**config.mk**
```make
export PLATFORM = ihp-sg13g2
export DESIGN_NAME = reorder_buffer_flat
export DESIGN_NICKNAME = d
export VERILOG_FILES = /design/src/rtl/reorder_buffer_if.sv /design/src/rtl/reorder_buffer.sv /design/src/flat_wrapper.sv
export SDC_FILE = /design/constraint.sdc
export NUM_CORES = 1
export LEC_CHECK = 0
export BUFFER_PORTS_ARGS = -buffer_cell sg13g2_buf_2
export CAP_MARGIN = 15
export CORE_ASPECT_RATIO = 0.9
export CORE_MARGIN = 20
export CORE_UTILIZATION = 60
export CTS_BUF_LIST = sg13g2_buf_8
export DETAILED_ROUTE_END_ITERATION = 8
export GPL_TIMING_DRIVEN = 0
export PLACE_DENSITY = 0.79
export SYNTH_ARGS = -nofsm -noshare
export SYNTH_HDL_FRONTEND = slang
export SYNTH_SLANG_ARGS = --single-unit
```
**constraint.sdc**
```tcl
create_clock -name clk -period 1.5 [get_ports clk]
set_input_delay 0.15 -clock clk [delete_from_list [all_inputs] [get_ports clk]]
set_output_delay 0.15 -clock clk [all_outputs]
set_load 0.02 [all_outputs]
```
**src/rtl/reorder_buffer_if.sv**
```systemverilog
// Reorder buffer bundle: flush, decode-side allocation, execute-side completion,
// in-order commit and occupancy status.
interface reorder_buffer_if #(
  parameter int TW = 3
);
  logic          flush;
  logic          d_valid;
  logic [31:0]   d_pc;
  logic [4:0]    d_dest;
  logic          d_regwrite;
  logic [TW-1:0] d_tag;
  logic          full;
  logic          empty;
  logic          w_valid;
  logic [TW-1:0] w_tag;
  logic [31:0]   w_result;
  logic          c_valid;
  logic [31:0]   c_pc;
  logic [4:0]    c_dest;
  logic [31:0]   c_data;
  logic          c_regwrite;
  logic [TW:0]   count;

  modport master (
    output flush, d_valid, d_pc, d_dest, d_regwrite, w_valid, w_tag, w_result,
    input  d_tag, full, empty, c_valid, c_pc, c_dest, c_data, c_regwrite, count
  );

  modport slave (
    input  flush, d_valid, d_pc, d_dest, d_regwrite, w_valid, w_tag, w_result,
    output d_tag, full, empty, c_valid, c_pc, c_dest, c_data, c_regwrite, count
  );
endinterface

```
**src/rtl/reorder_buffer.sv**
```systemverilog
// Circular reorder buffer: allocates at tail, accepts out-of-order completions,
// retires one completed entry per cycle strictly from head.
module reorder_buffer #(
  parameter int DEPTH = 8,
  parameter int TW    = 3
) (
  input logic              clk,
  input logic              rst,
  reorder_buffer_if.slave  rob
);
  localparam logic [TW:0] FULL_CNT = (TW+1)'(DEPTH);

  logic [TW-1:0]  head;
  logic [TW-1:0]  tail;
  logic [TW:0]    cnt;
  logic [DEPTH-1:0] busy;
  logic [DEPTH-1:0] done;
  logic [31:0]    pc_mem  [DEPTH];
  logic [4:0]     dest_mem[DEPTH];
  logic [31:0]    res_mem [DEPTH];
  logic [DEPTH-1:0] rw_mem;

  logic        full;
  logic        alloc;
  logic        complete;
  logic        retire;
  logic        c_valid_q;
  logic [31:0] c_pc_q;
  logic [4:0]  c_dest_q;
  logic [31:0] c_data_q;
  logic        c_regwrite_q;

  // Fullness comes from the pre-edge count, so a same-cycle retire never makes room.
  assign full     = (cnt == FULL_CNT);
  assign alloc    = rob.d_valid && !full && !rob.flush;
  assign complete = rob.w_valid && busy[rob.w_tag] && !rob.flush;
  assign retire   = busy[head] && done[head];

  assign rob.d_tag      = tail;
  assign rob.full       = full;
  assign rob.empty      = (cnt == '0);
  assign rob.count      = cnt;
  assign rob.c_valid    = c_valid_q;
  assign rob.c_pc       = c_pc_q;
  assign rob.c_dest     = c_dest_q;
  assign rob.c_data     = c_data_q;
  assign rob.c_regwrite = c_regwrite_q;

  always_ff @(posedge clk) begin
    if (rst) begin
      head         <= '0;
      tail         <= '0;
      cnt          <= '0;
      busy         <= '0;
      done         <= '0;
      c_valid_q    <= 1'b0;
      c_pc_q       <= '0;
      c_dest_q     <= '0;
      c_data_q     <= '0;
      c_regwrite_q <= 1'b0;
    end else if (rob.flush) begin
      head         <= '0;
      tail         <= '0;
      cnt          <= '0;
      busy         <= '0;
      done         <= '0;
      c_valid_q    <= 1'b0;
      c_regwrite_q <= 1'b0;
    end else begin
      if (complete)
        done[rob.w_tag] <= 1'b1;
      // Retire clears head after any completion write so a stale done cannot linger.
      if (retire) begin
        busy[head]   <= 1'b0;
        done[head]   <= 1'b0;
        head         <= head + TW'(1);
        c_valid_q    <= 1'b1;
        c_pc_q       <= pc_mem[head];
        c_dest_q     <= dest_mem[head];
        c_data_q     <= res_mem[head];
        c_regwrite_q <= rw_mem[head];
      end else begin
        c_valid_q    <= 1'b0;
        c_regwrite_q <= 1'b0;
      end
      if (alloc) begin
        busy[tail] <= 1'b1;
        done[tail] <= 1'b0;
        tail       <= tail + TW'(1);
      end
      case ({alloc, retire})
        2'b10:   cnt <= cnt + (TW+1)'(1);
        2'b01:   cnt <= cnt - (TW+1)'(1);
        default: cnt <= cnt;
      endcase
    end
  end

  // Payload storage needs no reset; busy/done decide whether it is meaningful.
  always_ff @(posedge clk) begin
    if (alloc) begin
      pc_mem[tail]   <= rob.d_pc;
      dest_mem[tail] <= rob.d_dest;
      rw_mem[tail]   <= rob.d_regwrite;
    end
    if (complete)
      res_mem[rob.w_tag] <= rob.w_result;
  end
endmodule

```
**src/flat_wrapper.sv**
```systemverilog
// flat-port wrapper written by rule: the top's interface ports become plain ports
module reorder_buffer_flat 
#(
  parameter int DEPTH = 8,
  parameter int TW    = 3
)
  (clk, rst, rob_flush, rob_d_valid, rob_d_pc, rob_d_dest, rob_d_regwrite, rob_w_valid, rob_w_tag, rob_w_result, rob_d_tag, rob_full, rob_empty, rob_c_valid, rob_c_pc, rob_c_dest, rob_c_data, rob_c_regwrite, rob_count);
  reorder_buffer_if #(.TW(TW)) rob_i ();
  input logic clk;
  input logic rst;
  input wire logic [$bits(rob_i.flush)-1:0] rob_flush;
  input wire logic [$bits(rob_i.d_valid)-1:0] rob_d_valid;
  input wire logic [$bits(rob_i.d_pc)-1:0] rob_d_pc;
  input wire logic [$bits(rob_i.d_dest)-1:0] rob_d_dest;
  input wire logic [$bits(rob_i.d_regwrite)-1:0] rob_d_regwrite;
  input wire logic [$bits(rob_i.w_valid)-1:0] rob_w_valid;
  input wire logic [$bits(rob_i.w_tag)-1:0] rob_w_tag;
  input wire logic [$bits(rob_i.w_result)-1:0] rob_w_result;
  output wire logic [$bits(rob_i.d_tag)-1:0] rob_d_tag;
  output wire logic [$bits(rob_i.full)-1:0] rob_full;
  output wire logic [$bits(rob_i.empty)-1:0] rob_empty;
  output wire logic [$bits(rob_i.c_valid)-1:0] rob_c_valid;
  output wire logic [$bits(rob_i.c_pc)-1:0] rob_c_pc;
  output wire logic [$bits(rob_i.c_dest)-1:0] rob_c_dest;
  output wire logic [$bits(rob_i.c_data)-1:0] rob_c_data;
  output wire logic [$bits(rob_i.c_regwrite)-1:0] rob_c_regwrite;
  output wire logic [$bits(rob_i.count)-1:0] rob_count;
  assign rob_i.flush = rob_flush;
  assign rob_i.d_valid = rob_d_valid;
  assign rob_i.d_pc = rob_d_pc;
  assign rob_i.d_dest = rob_d_dest;
  assign rob_i.d_regwrite = rob_d_regwrite;
  assign rob_i.w_valid = rob_w_valid;
  assign rob_i.w_tag = rob_w_tag;
  assign rob_i.w_result = rob_w_result;
  assign rob_d_tag = rob_i.d_tag;
  assign rob_full = rob_i.full;
  assign rob_empty = rob_i.empty;
  assign rob_c_valid = rob_i.c_valid;
  assign rob_c_pc = rob_i.c_pc;
  assign rob_c_dest = rob_i.c_dest;
  assign rob_c_data = rob_i.c_data;
  assign rob_c_regwrite = rob_i.c_regwrite;
  assign rob_count = rob_i.count;
  reorder_buffer #(.DEPTH(DEPTH), .TW(TW)) u_core (.clk(clk), .rst(rst), .rob(rob_i));
endmodule
```
==> flow_metrics.env, run 1 <==
export IMPL_end_kind="flop"
export IMPL_ys_types=38
export IMPL_n_antenna_cell=0
export IMPL_slew_headroom=0.8449
export IMPL_die_area_um2=119700
export IMPL_power_w=0.03598
export IMPL_multiInputGateArea_um2=20670
export IMPL_synth_main_ff_cell="dfrbpq_1"
export IMPL_ir_drop_mv=10.10
export IMPL_fin_skew_ns=0.01721
export IMPL_n_tap_cell=0
export IMPL_rsz0062_at_grt="true"
export IMPL_numCtsBuffers=100
export IMPL_synth_warnings=1
export IMPL_ys_top_cells_by_count="657 x dfrbpq_1, 568 x mux2_1, 152 x a21oi_1"
export IMPL_grtUsageTotal=0.1239
export IMPL_hold_class="in -> reg"
export IMPL_dp_hpwl_um=88130
export IMPL_grt_pass1_wl_um=169300
export IMPL_path_clk_slew_ns=0.03
export IMPL_grt_pass1_vias=20620
export IMPL_first_iter_violations=1036
export IMPL_cts_root_buf="buf_8"
export IMPL_period_share=1.027
export IMPL_antenna_found_initial=0
export IMPL_grt_max_degree=17
export IMPL_fillers=3569
export IMPL_violations="fanout limit, setup timing"
export IMPL_netlist_top_cells_area="dfrbpq_1 57%, mux2_1 18%, mux4_1 9.6%, a21oi_1 2.5%, buf_8 1.7%"
export IMPL_p_leak_nw=2059
export IMPL_vias=19480
export IMPL_final_max_slew_viol_count=0
export IMPL_synth_largest_area_cell="dfrbpq_1"
export IMPL_outcome="finished with violations"
export IMPL_seq_area_um2=32200
export IMPL_dr_pass1_iters=5
export IMPL_numClockSinks=657
export IMPL_cts_tree="done"
export IMPL_cp_start_kind="flop"
export IMPL_worstMarginPinSlew_ns=0.3888
export IMPL_rrSetupSlack_ns=-0.04
export IMPL_comb_power_share=0.036
export IMPL_io_buffers=83
export IMPL_critPathMaxFanout=8
export IMPL_syn_area_um2=56170
export IMPL_insertion_delay_ns=0.38
export IMPL_drive_above_1_share=0.1625
export IMPL_final_nets=3221
export IMPL_drv_fanout=1
export IMPL_die_h_um=330.3
export IMPL_fmax_ghz=0.6488
export IMPL_vias_per_cell=6.169
export IMPL_arrival_ns=1.79
export IMPL_initial_core_util=0.6070
export IMPL_die_w_um=362.5
export IMPL_final_antenna_net_count=0
export IMPL_synth_cells=2119
export IMPL_finalWorstSetupSlack_ns=-0.04120
export IMPL_synth_most_common_cell="dfrbpq_1"
export IMPL_htree_levels=4
export IMPL_whs_ns=0.05982
export IMPL_powerDensity_nw_per_um2=528.1
export IMPL_drt_wl_total_um=116800
export IMPL_p_int_w=0.03064
export IMPL_synth_top_cell_area_share=0.5730
export IMPL_pwr_share_seq=0.687
export IMPL_boundaryPins=158
export IMPL_syn2layout_area_growth_pct=21.29
export IMPL_overflow=0
export IMPL_swShare=0.1484
export IMPL_netSwitchingPower_w=0.005339
export IMPL_crit_required_ns=1.75
export IMPL_cts_buffer_depth=3
export IMPL_drv_cap=0
export IMPL_setup_viol=16
export IMPL_clkPwrFrac=0.277
export IMPL_rows=76
export IMPL_crit_type="reg -> reg"
export IMPL_dp_worst_setup_slack_ns=-0.9266
export IMPL_ys_seq_elements=657
export IMPL_drc=0
export IMPL_wl_per_cell_um=37.01
export IMPL_core_area_um2=92530
export IMPL_hold_viol=0
export IMPL_finalCriticalPeriod_ns=1.541
export IMPL_synth_seq_area_share=0.5730
export IMPL_syn_area_per_cell_um2=26.51
export IMPL_gp_congestion=0.4742
metrics by stage:
stage	cells	instance area (um^2)	utilization	setup TNS (ns)
floorplan	2775	60930	-	0
global placement	2858	61680	0.6666	-5.287
detailed placement	3008	62770	0.6784	-232.58
CTS	3148	67460	0.7291	-2.394
global route	3157	68120	0.7363	-4.528
finish	3157	68120	0.7363	-0.2655
worst max-delay path: stages (launching register included):
cell	delay (ns)
dfrbpq_2	0.21
buf_16	0.09
and2_1	0.07
a221oi_1	0.14
buf_2	0.12
a22oi_1	0.07
buf_4	0.11
buf_16	0.09
buf_16	0.09
buf_8	0.08
buf_16	0.07
buf_16	0.07
or3_1	0.16
a21oi_2	0.06
path summary, 6_finish.rpt:
path	start	endpoint	depth (start not counted)
max reg2reg	u_core.head[1]$_SDFFE_PP0P_	u_core.rob.c_pc[30]$_SDFFE_PP0P_	13
min reg2reg	u_core.done[1]$_SDFF_PP0_	u_core.done[1]$_SDFF_PP0_	2
min	rob_d_pc[19]	u_core.pc_mem[7][19]$_DFFE_PP_	2
max	u_core.head[1]$_SDFFE_PP0P_	u_core.rob.c_pc[30]$_SDFFE_PP0P_	13
metal layers:
metal | routed length, um | vias to the layer above | global-route usage | share of wire
Metal5 | 75 | - | 0 | 0.00064
Metal4 | 2910 | 4 | 0.003535 | 0.025
Metal3 | 49810 | 373 | 0.1942 | 0.43
Metal2 | 64030 | 9335 | 0.3110 | 0.55
Metal1 | - | 9764 | - | -
power groups by stage:
stage | clock (W) | combinational [W] | sequential [W]
CTS | 0.00996 | 0.00123 | 0.0247
detailed placement | 0 | 0.00121 | 0.0249
floorplan | 0 | 0.000978 | 0.0248
global placement | 0 | 0.00114 | 0.0249
finish | 0.00998 | 0.00129 | 0.0247
global route | 0.0105 | 0.00141 | 0.0247
layout by cell type (no fill, tap or decap), drive strengths merged:
cell type / n
nand2b: 5
nor2b: 7
mux4: 141
nor3: 6
or3: 71
a21oi: 152
nand2: 17
buf: 635
inv: 11
tiehi: 657
a22oi: 2
dfrbpq: 657
mux2: 568
and2: 82
o21ai: 79
nand3b: 5
or4: 2
a21o: 3
xnor2: 6
and4: 4
or2: 4
and3: 2
nand4: 3
nor2: 19
nand3: 12
nor4: 4
a221oi: 3
what timing repair did:
item / in CTS / in global routing
cloned: 0 / 0
pin swaps: 74 / 26
resized for setup: 302 / 76
hold buffers: 0 / 0
endpoints found under the setup margin: 481 / 406
hold endpoints to repair: 0 / 0
setup buffers: 27 / 14
cell type report:
cell class,instances,area share
sequential,657,0.4726
multi-input combinational,1197,0.3034
tie,657,0.06999
timing repair buffer,274,0.05921
buffer,248,0.05460
clock buffer,113,0.03913
inverter,8,0.0007191
clock inverter,3,0.0003196
registers in the layout, summed over array words and instances, names as in the netlist:
| name | cells |
|---|---|
| u_core.res_mem | 256 |
| u_core.rob.c_pc | 32 |
| u_core.busy | 8 |
| u_core.rob.c_data | 32 |
| u_core.rob.c_dest | 5 |
| u_core.done | 8 |
| u_core.rob.c_valid | 1 |
| u_core.head | 3 |
| u_core.rob.c_regwrite | 1 |
| u_core.dest_mem | 40 |
| u_core.rob.d_tag | 3 |
| u_core.rob.count | 4 |
| u_core.rw_mem | 8 |
| u_core.pc_mem | 256 |
cells by family (layout without fill, tap and decap cells):
family / Yosys count / count (layout) / share of synthesized area
mux: 709 / 709 / 0.2791
compound gates: 239 / 239 / 0.03918
other cells: 1 / 657 / 0.0001292
simple gates: 243 / 243 / 0.04506
flops: 657 / 657 / 0.5730
buf+inv: 264 / 646 / 0.06189
xor+xnor: 6 / 6 / 0.001551
(Power assumes the default switching activity.)
==> run 2, diff against run 1 <==
CTS_BUF_LIST = unset   (was sg13g2_buf_8)
==> flow_metrics.env, run 2 (synthesis results as in run 1) <==
export IMPL_cp_start_kind="flop"
export IMPL_powerDensity_nw_per_um2=600.9
export IMPL_finalWorstSetupSlack_ns=-0.02701
export IMPL_final_cell_mix="657 x tiehi, 651 x dfrbpq_1, 568 x mux2_1"
export IMPL_cts_root_buf="buf_16"
export IMPL_rows=76
export IMPL_grt_pass1_vias=20880
export IMPL_vias=19830
export IMPL_drv_fanout=1
export IMPL_fillers=3252
export IMPL_setup_viol=8
export IMPL_gp_congestion=0.4742
export IMPL_seq_area_um2=32200
export IMPL_end_kind="flop"
export IMPL_core_area_um2=92530
export IMPL_pwr_share_seq=0.583
export IMPL_ctsHoldBuffers=0
export IMPL_finalCriticalPeriod_ns=1.527
export IMPL_die_area_um2=119700
export IMPL_wl_per_cell_um=38.08
export IMPL_numClockSinks=657
export IMPL_whs_ns=0.09895
export IMPL_swShare=0.1489
export IMPL_final_util=0.7645
export IMPL_worst_path_most_repeated_cell="buf_16"
export IMPL_slowest_delay_ns=0.18
export IMPL_crit_chain="buf_8, nor2b_2, a221oi_1, buf_2, a22oi_1, buf_4, buf_16, buf_16, buf_16, buf_16, or3_1, a21oi_2"
export IMPL_clkPwrFrac=0.387
export IMPL_die_w_um=362.5
export IMPL_multiInputGateArea_um2=20670
export IMPL_cp_buffers_inverters=7
export IMPL_drc=0
export IMPL_critPathTopFamily="buffers and inverters"
export IMPL_cts_buffer_depth=3
export IMPL_violations="fanout limit, setup timing"
export IMPL_grt_max_degree=17
export IMPL_dp_worst_setup_slack_ns=-0.9266
export IMPL_cts_tree="done"
export IMPL_drv_cap=0
export IMPL_arrival_ns=1.73
export IMPL_die_h_um=330.3
export IMPL_drive_above_1_share=0.1645
export IMPL_power_w=0.04251
export IMPL_crit_required_ns=1.70
export IMPL_antenna_found_initial=0
export IMPL_critPathMaxFanout=8
export IMPL_htree_levels=4
export IMPL_p_int_w=0.03617
export IMPL_final_antenna_net_count=0
export IMPL_initial_core_util=0.6070
export IMPL_dp_hpwl_um=88130
export IMPL_outcome="finished with violations"
export IMPL_fmax_ghz=0.6549
export IMPL_n_antenna_cell=0
export IMPL_n_tap_cell=0
export IMPL_boundaryPins=158
export IMPL_overflow=0
export IMPL_path_clk_slew_ns=0.02
export IMPL_hold_class="in -> reg"
export IMPL_p_leak_nw=1997
export IMPL_numCtsBuffers=100
export IMPL_grtUsageTotal=0.1284
export IMPL_rr_startpoint="u_core.head[0]$_SDFFE_PP0P_"
export IMPL_top_regs="u_core.pc_mem: 256 flops, u_core.res_mem: 256 flops, u_core.dest_mem: 40 flops"
export IMPL_final_max_slew_viol_count=0
export IMPL_ir_drop_mv=10.23
export IMPL_fin_skew_ns=0.01343
export IMPL_io_buffers=83
export IMPL_worstMarginPinSlew_ns=0.3180
export IMPL_final_nets=3233
export IMPL_vias_per_cell=6.258
export IMPL_comb_power_share=0.031
export IMPL_dr_pass1_iters=5
export IMPL_insertion_delay_ns=0.34
export IMPL_hold_viol=0
export IMPL_min_path_cells=2
export IMPL_crit_type="reg -> reg"
export IMPL_slew_headroom=0.8732
export IMPL_syn2layout_area_growth_pct=25.94
export IMPL_hold_path_startpoint="rob_d_pc[19]"
export IMPL_final_common_cell="tiehi"
export IMPL_period_share=1.018
export IMPL_netSwitchingPower_w=0.006329
export IMPL_rsz0062_at_grt="true"
export IMPL_critPathLaunch="u_core.head[0]$_SDFFE_PP0P_"
export IMPL_drt_wl_total_um=120600
export IMPL_grt_pass1_wl_um=174600
export IMPL_first_iter_violations=1062
export IMPL_rr_worst_depth=12
export IMPL_cpMaxStageDelayCell="dfrbpq_2"
export IMPL_critical_path_cell_count=12
[run 2: repair_timing]
action	in CTS	in global routing
endpoints found under the setup margin	471	392
pin swaps	85	37
setup buffers	44	13
gates resized for setup	296	93
[run 2: layout make-up]
class                   instances  share of cell area
multi-input cells            1197              0.2922
repair buffers                287             0.05969
plain buffers                 247             0.05166
clock buffers                 114             0.07310
clock inverters                 1          0.00007695
flip-flops and latches        657              0.4552
tie cells                     657             0.06741
inverters                       8           0.0007182
[run 2: power groups by stage]
| stage | clock [W] | combinational [W] | sequential [W] |
|---|---|---|---|
| floorplan | 0 | 0.000978 | 0.0248 |
| global placement | 0 | 0.00114 | 0.0249 |
| detailed placement | 0 | 0.00121 | 0.0249 |
| CTS | 0.0164 | 0.00124 | 0.0248 |
| global route | 0.0170 | 0.00143 | 0.0248 |
| finish | 0.0164 | 0.00131 | 0.0248 |
[run 2: worst paths after layout]
path	slack, ns	to
worst min register to register	0.29	u_core.done[1]$_SDFF_PP0_
worst min-delay path	0.1	u_core.pc_mem[7][19]$_DFFE_PP_
worst max register to register	-0.03	u_core.rob.c_pc[0]$_SDFFE_PP0P_
worst max-delay path	-0.03	u_core.rob.c_pc[0]$_SDFFE_PP0P_
[run 2: metrics by stage]
stage          instances  instance area [um^2]  TNS [ns]
6_report            3168                 70740  -0.07758
4_1_cts             3161                 70140    -1.974
3_5_place_dp        3008                 62770   -232.58
3_3_place_gp        2858                 61680    -5.287
5_1_grt             3168                 70740    -5.544
2_1_floorplan       2775                 60930         0
[run 2: routing by layer]
layer   global-route usage  routed length [um]
Metal5                   0                  35
Metal4            0.005177                3895
Metal3              0.1968               50750
Metal2              0.3264               65950
==> run 3, diff against run 2 <==
CELL_PAD_IN_SITES_DETAIL_PLACEMENT = 1   (was unset)
CELL_PAD_IN_SITES_GLOBAL_PLACEMENT = 1   (was unset)
CORE_UTILIZATION = 53   (was 60)
PLACE_DENSITY = 0.8   (was 0.79)
SETUP_SLACK_MARGIN = 0.5   (was unset)
==> flow_metrics.env, run 3 (synthesis results as in run 1) <==
export IMPL_outcome="finished with violations"
export IMPL_violations="fanout limit, setup timing"
export IMPL_rows=80
export IMPL_fmax_ghz=0.5412
export IMPL_fin_setup_tns_ns=-35.68
export IMPL_p_leak_nw=2084
export IMPL_crit_required_ns=1.71
export IMPL_final_cell_mix="657 x tiehi, 646 x dfrbpq_1, 568 x mux2_1"
export IMPL_finalWorstSetupSlack_ns=-0.3477
export IMPL_initial_core_util=0.5419
export IMPL_arrival_ns=2.06
export IMPL_gp_congestion=0.4780
export IMPL_wl_metal3_um=63930
export IMPL_hold_viol=0
export IMPL_fillers=4946
export IMPL_cts_tree="done"
export IMPL_crit_end="u_core.rob.c_data[29]$_SDFFE_PP0P_"
export IMPL_period_share=1.232
export IMPL_slew_headroom=0.8455
export IMPL_path_clk_slew_ns=0.03
export IMPL_rsz0062_at_grt="true"
export IMPL_io_buffers=83
export IMPL_core_area_um2=103600
export IMPL_htree_levels=4
export IMPL_critPathMaxFanout=8
export IMPL_ir_drop_mv=7.283
export IMPL_powerDensity_nw_per_um2=560.5
export IMPL_dr_max_layer_used="Metal5"
export IMPL_die_h_um=348.8
export IMPL_setup_viol=381
export IMPL_cts_root_buf="buf_16"
export IMPL_numCtsBuffers=100
export IMPL_r2r_end="u_core.rob.c_data[29]$_SDFFE_PP0P_"
export IMPL_grt_max_degree=17
export IMPL_overflow=0
export IMPL_die_w_um=383.1
export IMPL_cts_buffer_depth=3
export IMPL_antenna_found_initial=2
export IMPL_drc=0
export IMPL_final_max_slew_viol_count=0
export IMPL_final_antenna_net_count=0
export IMPL_grt_pass1_vias=21960
export IMPL_first_iter_violations=1786
export IMPL_rr_worst_depth=14
export IMPL_instances_no_fill=3311
export IMPL_syn2layout_area_growth_pct=37.19
export IMPL_dp_worst_setup_slack_ns=-1.087
export IMPL_dr_wl_metal4_um=9062
export IMPL_drv_fanout=2
export IMPL_finalCriticalPeriod_ns=1.848
export IMPL_wl_per_cell_um=48.80
export IMPL_top_regs="u_core.pc_mem: 256 flops, u_core.res_mem: 256 flops, u_core.dest_mem: 40 flops"
export IMPL_n_tap_cell=0
export IMPL_final_nets=3372
export IMPL_vias_per_cell=6.837
export IMPL_drv_cap=0
export IMPL_dp_hpwl_um=96530
export IMPL_final_common_cell="tiehi"
export IMPL_rr_startpoint="u_core.head[1]$_SDFFE_PP0P_"
export IMPL_worstMarginPinSlew_ns=0.3874
export IMPL_hold_class="in -> reg"
export IMPL_grt_pass1_wl_um=199500
export IMPL_die_area_um2=133700
export IMPL_cp_start_kind="flop"
export IMPL_crit_type="reg -> reg"
export IMPL_power_w=0.04319
export IMPL_fin_skew_ns=0.01845
export IMPL_end_kind="flop"
export IMPL_drive_above_1_share=0.1975
export IMPL_rrSetupSlack_ns=-0.35
export IMPL_grtUsageTotal=0.1333
export IMPL_vias=22640
export IMPL_critPathLaunch="u_core.head[1]$_SDFFE_PP0P_"
export IMPL_boundaryPins=158
export IMPL_drt_metal2_wl_um=88340
export IMPL_insertion_delay_ns=0.36
export IMPL_drt_wl_total_um=161600
export IMPL_numClockSinks=657
export IMPL_dr_pass1_iters=5
export IMPL_placed_cells=3008
-- run 3: critical path, stage by stage (launching register included) --
cell and delay, ns:
dfrbpq_1 0.18, buf_8 0.08, buf_16 0.07, and2_1 0.09, a221oi_1 0.20, buf_2 0.14, a22oi_1 0.09, buf_4 0.12
buf_16 0.08, buf_16 0.09, buf_8 0.08, buf_16 0.07, buf_16 0.07, o21ai_1 0.18, a21oi_1 0.14
-- run 3: layer usage --
| layer | track usage | vias up |
|---|---|---|
| Metal1 | - | 10100 |
| Metal2 | 0.3430 | 11590 |
| Metal3 | 0.2001 | 939 |
| Metal4 | 0.005462 | 11 |
| Metal5 | 0 | - |
-- run 3: layout make-up --
| cell class | count | area [um^2] | share of cell area |
|---|---|---|---|
| clock inverters | 1 | 5.443 | 0.00007064 |
| repair buffers | 417 | 8642 | 0.1122 |
| diodes | 4 | 21.77 | 0.0002826 |
| inverters | 8 | 48.99 | 0.0006358 |
| clock buffers | 114 | 5171 | 0.06711 |
| flip-flops and latches | 657 | 32210 | 0.4180 |
| multi-input cells | 1197 | 20820 | 0.2702 |
| plain buffers | 256 | 5371 | 0.06970 |
| tie cells | 657 | 4768 | 0.06188 |
-- run 3: through the flow --
stage / hold slack [ns] / cell area [um^2] / utilization
after floorplan: 0.2651 / 61980 / -
after global placement: 0.2841 / 62730 / 0.6053
after detailed placement: 0.2883 / 63820 / 0.6158
after CTS: 0.01672 / 73280 / 0.7070
after global routing: -0.01393 / 77060 / 0.7435
final: 0.07891 / 77060 / 0.7435
-- run 3: worst min-delay path by stage --
stage | startpoint | to | slack [ns] | cells past startpoint
final | rob_w_result[21] | u_core.res_mem[3][21]$_DFFE_PP_ | 0.08 | 2
after global routing | rob_w_result[21] | u_core.res_mem[6][21]$_DFFE_PP_ | -0.01 | 2
after CTS | rob_w_result[0] | u_core.res_mem[3][0]$_DFFE_PP_ | 0.02 | 2
after detailed placement | u_core.done[5]$_SDFF_PP0_ | u_core.done[5]$_SDFF_PP0_ | 0.29 | 2
after global placement | u_core.done[3]$_SDFF_PP0_ | u_core.done[3]$_SDFF_PP0_ | 0.28 | 2
after floorplan | u_core.done[1]$_SDFF_PP0_ | u_core.done[1]$_SDFF_PP0_ | 0.27 | 2
-- run 3: power breakdown --
part           switching (W)  total [W]  internal (W)
registers           0.000268     0.0248        0.0245
clock network        0.00580     0.0168        0.0110
logic               0.000847    0.00157      0.000719
total                0.00691     0.0432        0.0363
-- run 3: timing repair --
action	in CTS	in global routing
gates cloned	0	0
setup endpoints to repair	643	657
pin swaps	67	54
hold buffers	0	0
gates resized for setup	420	256
setup buffers	72	112
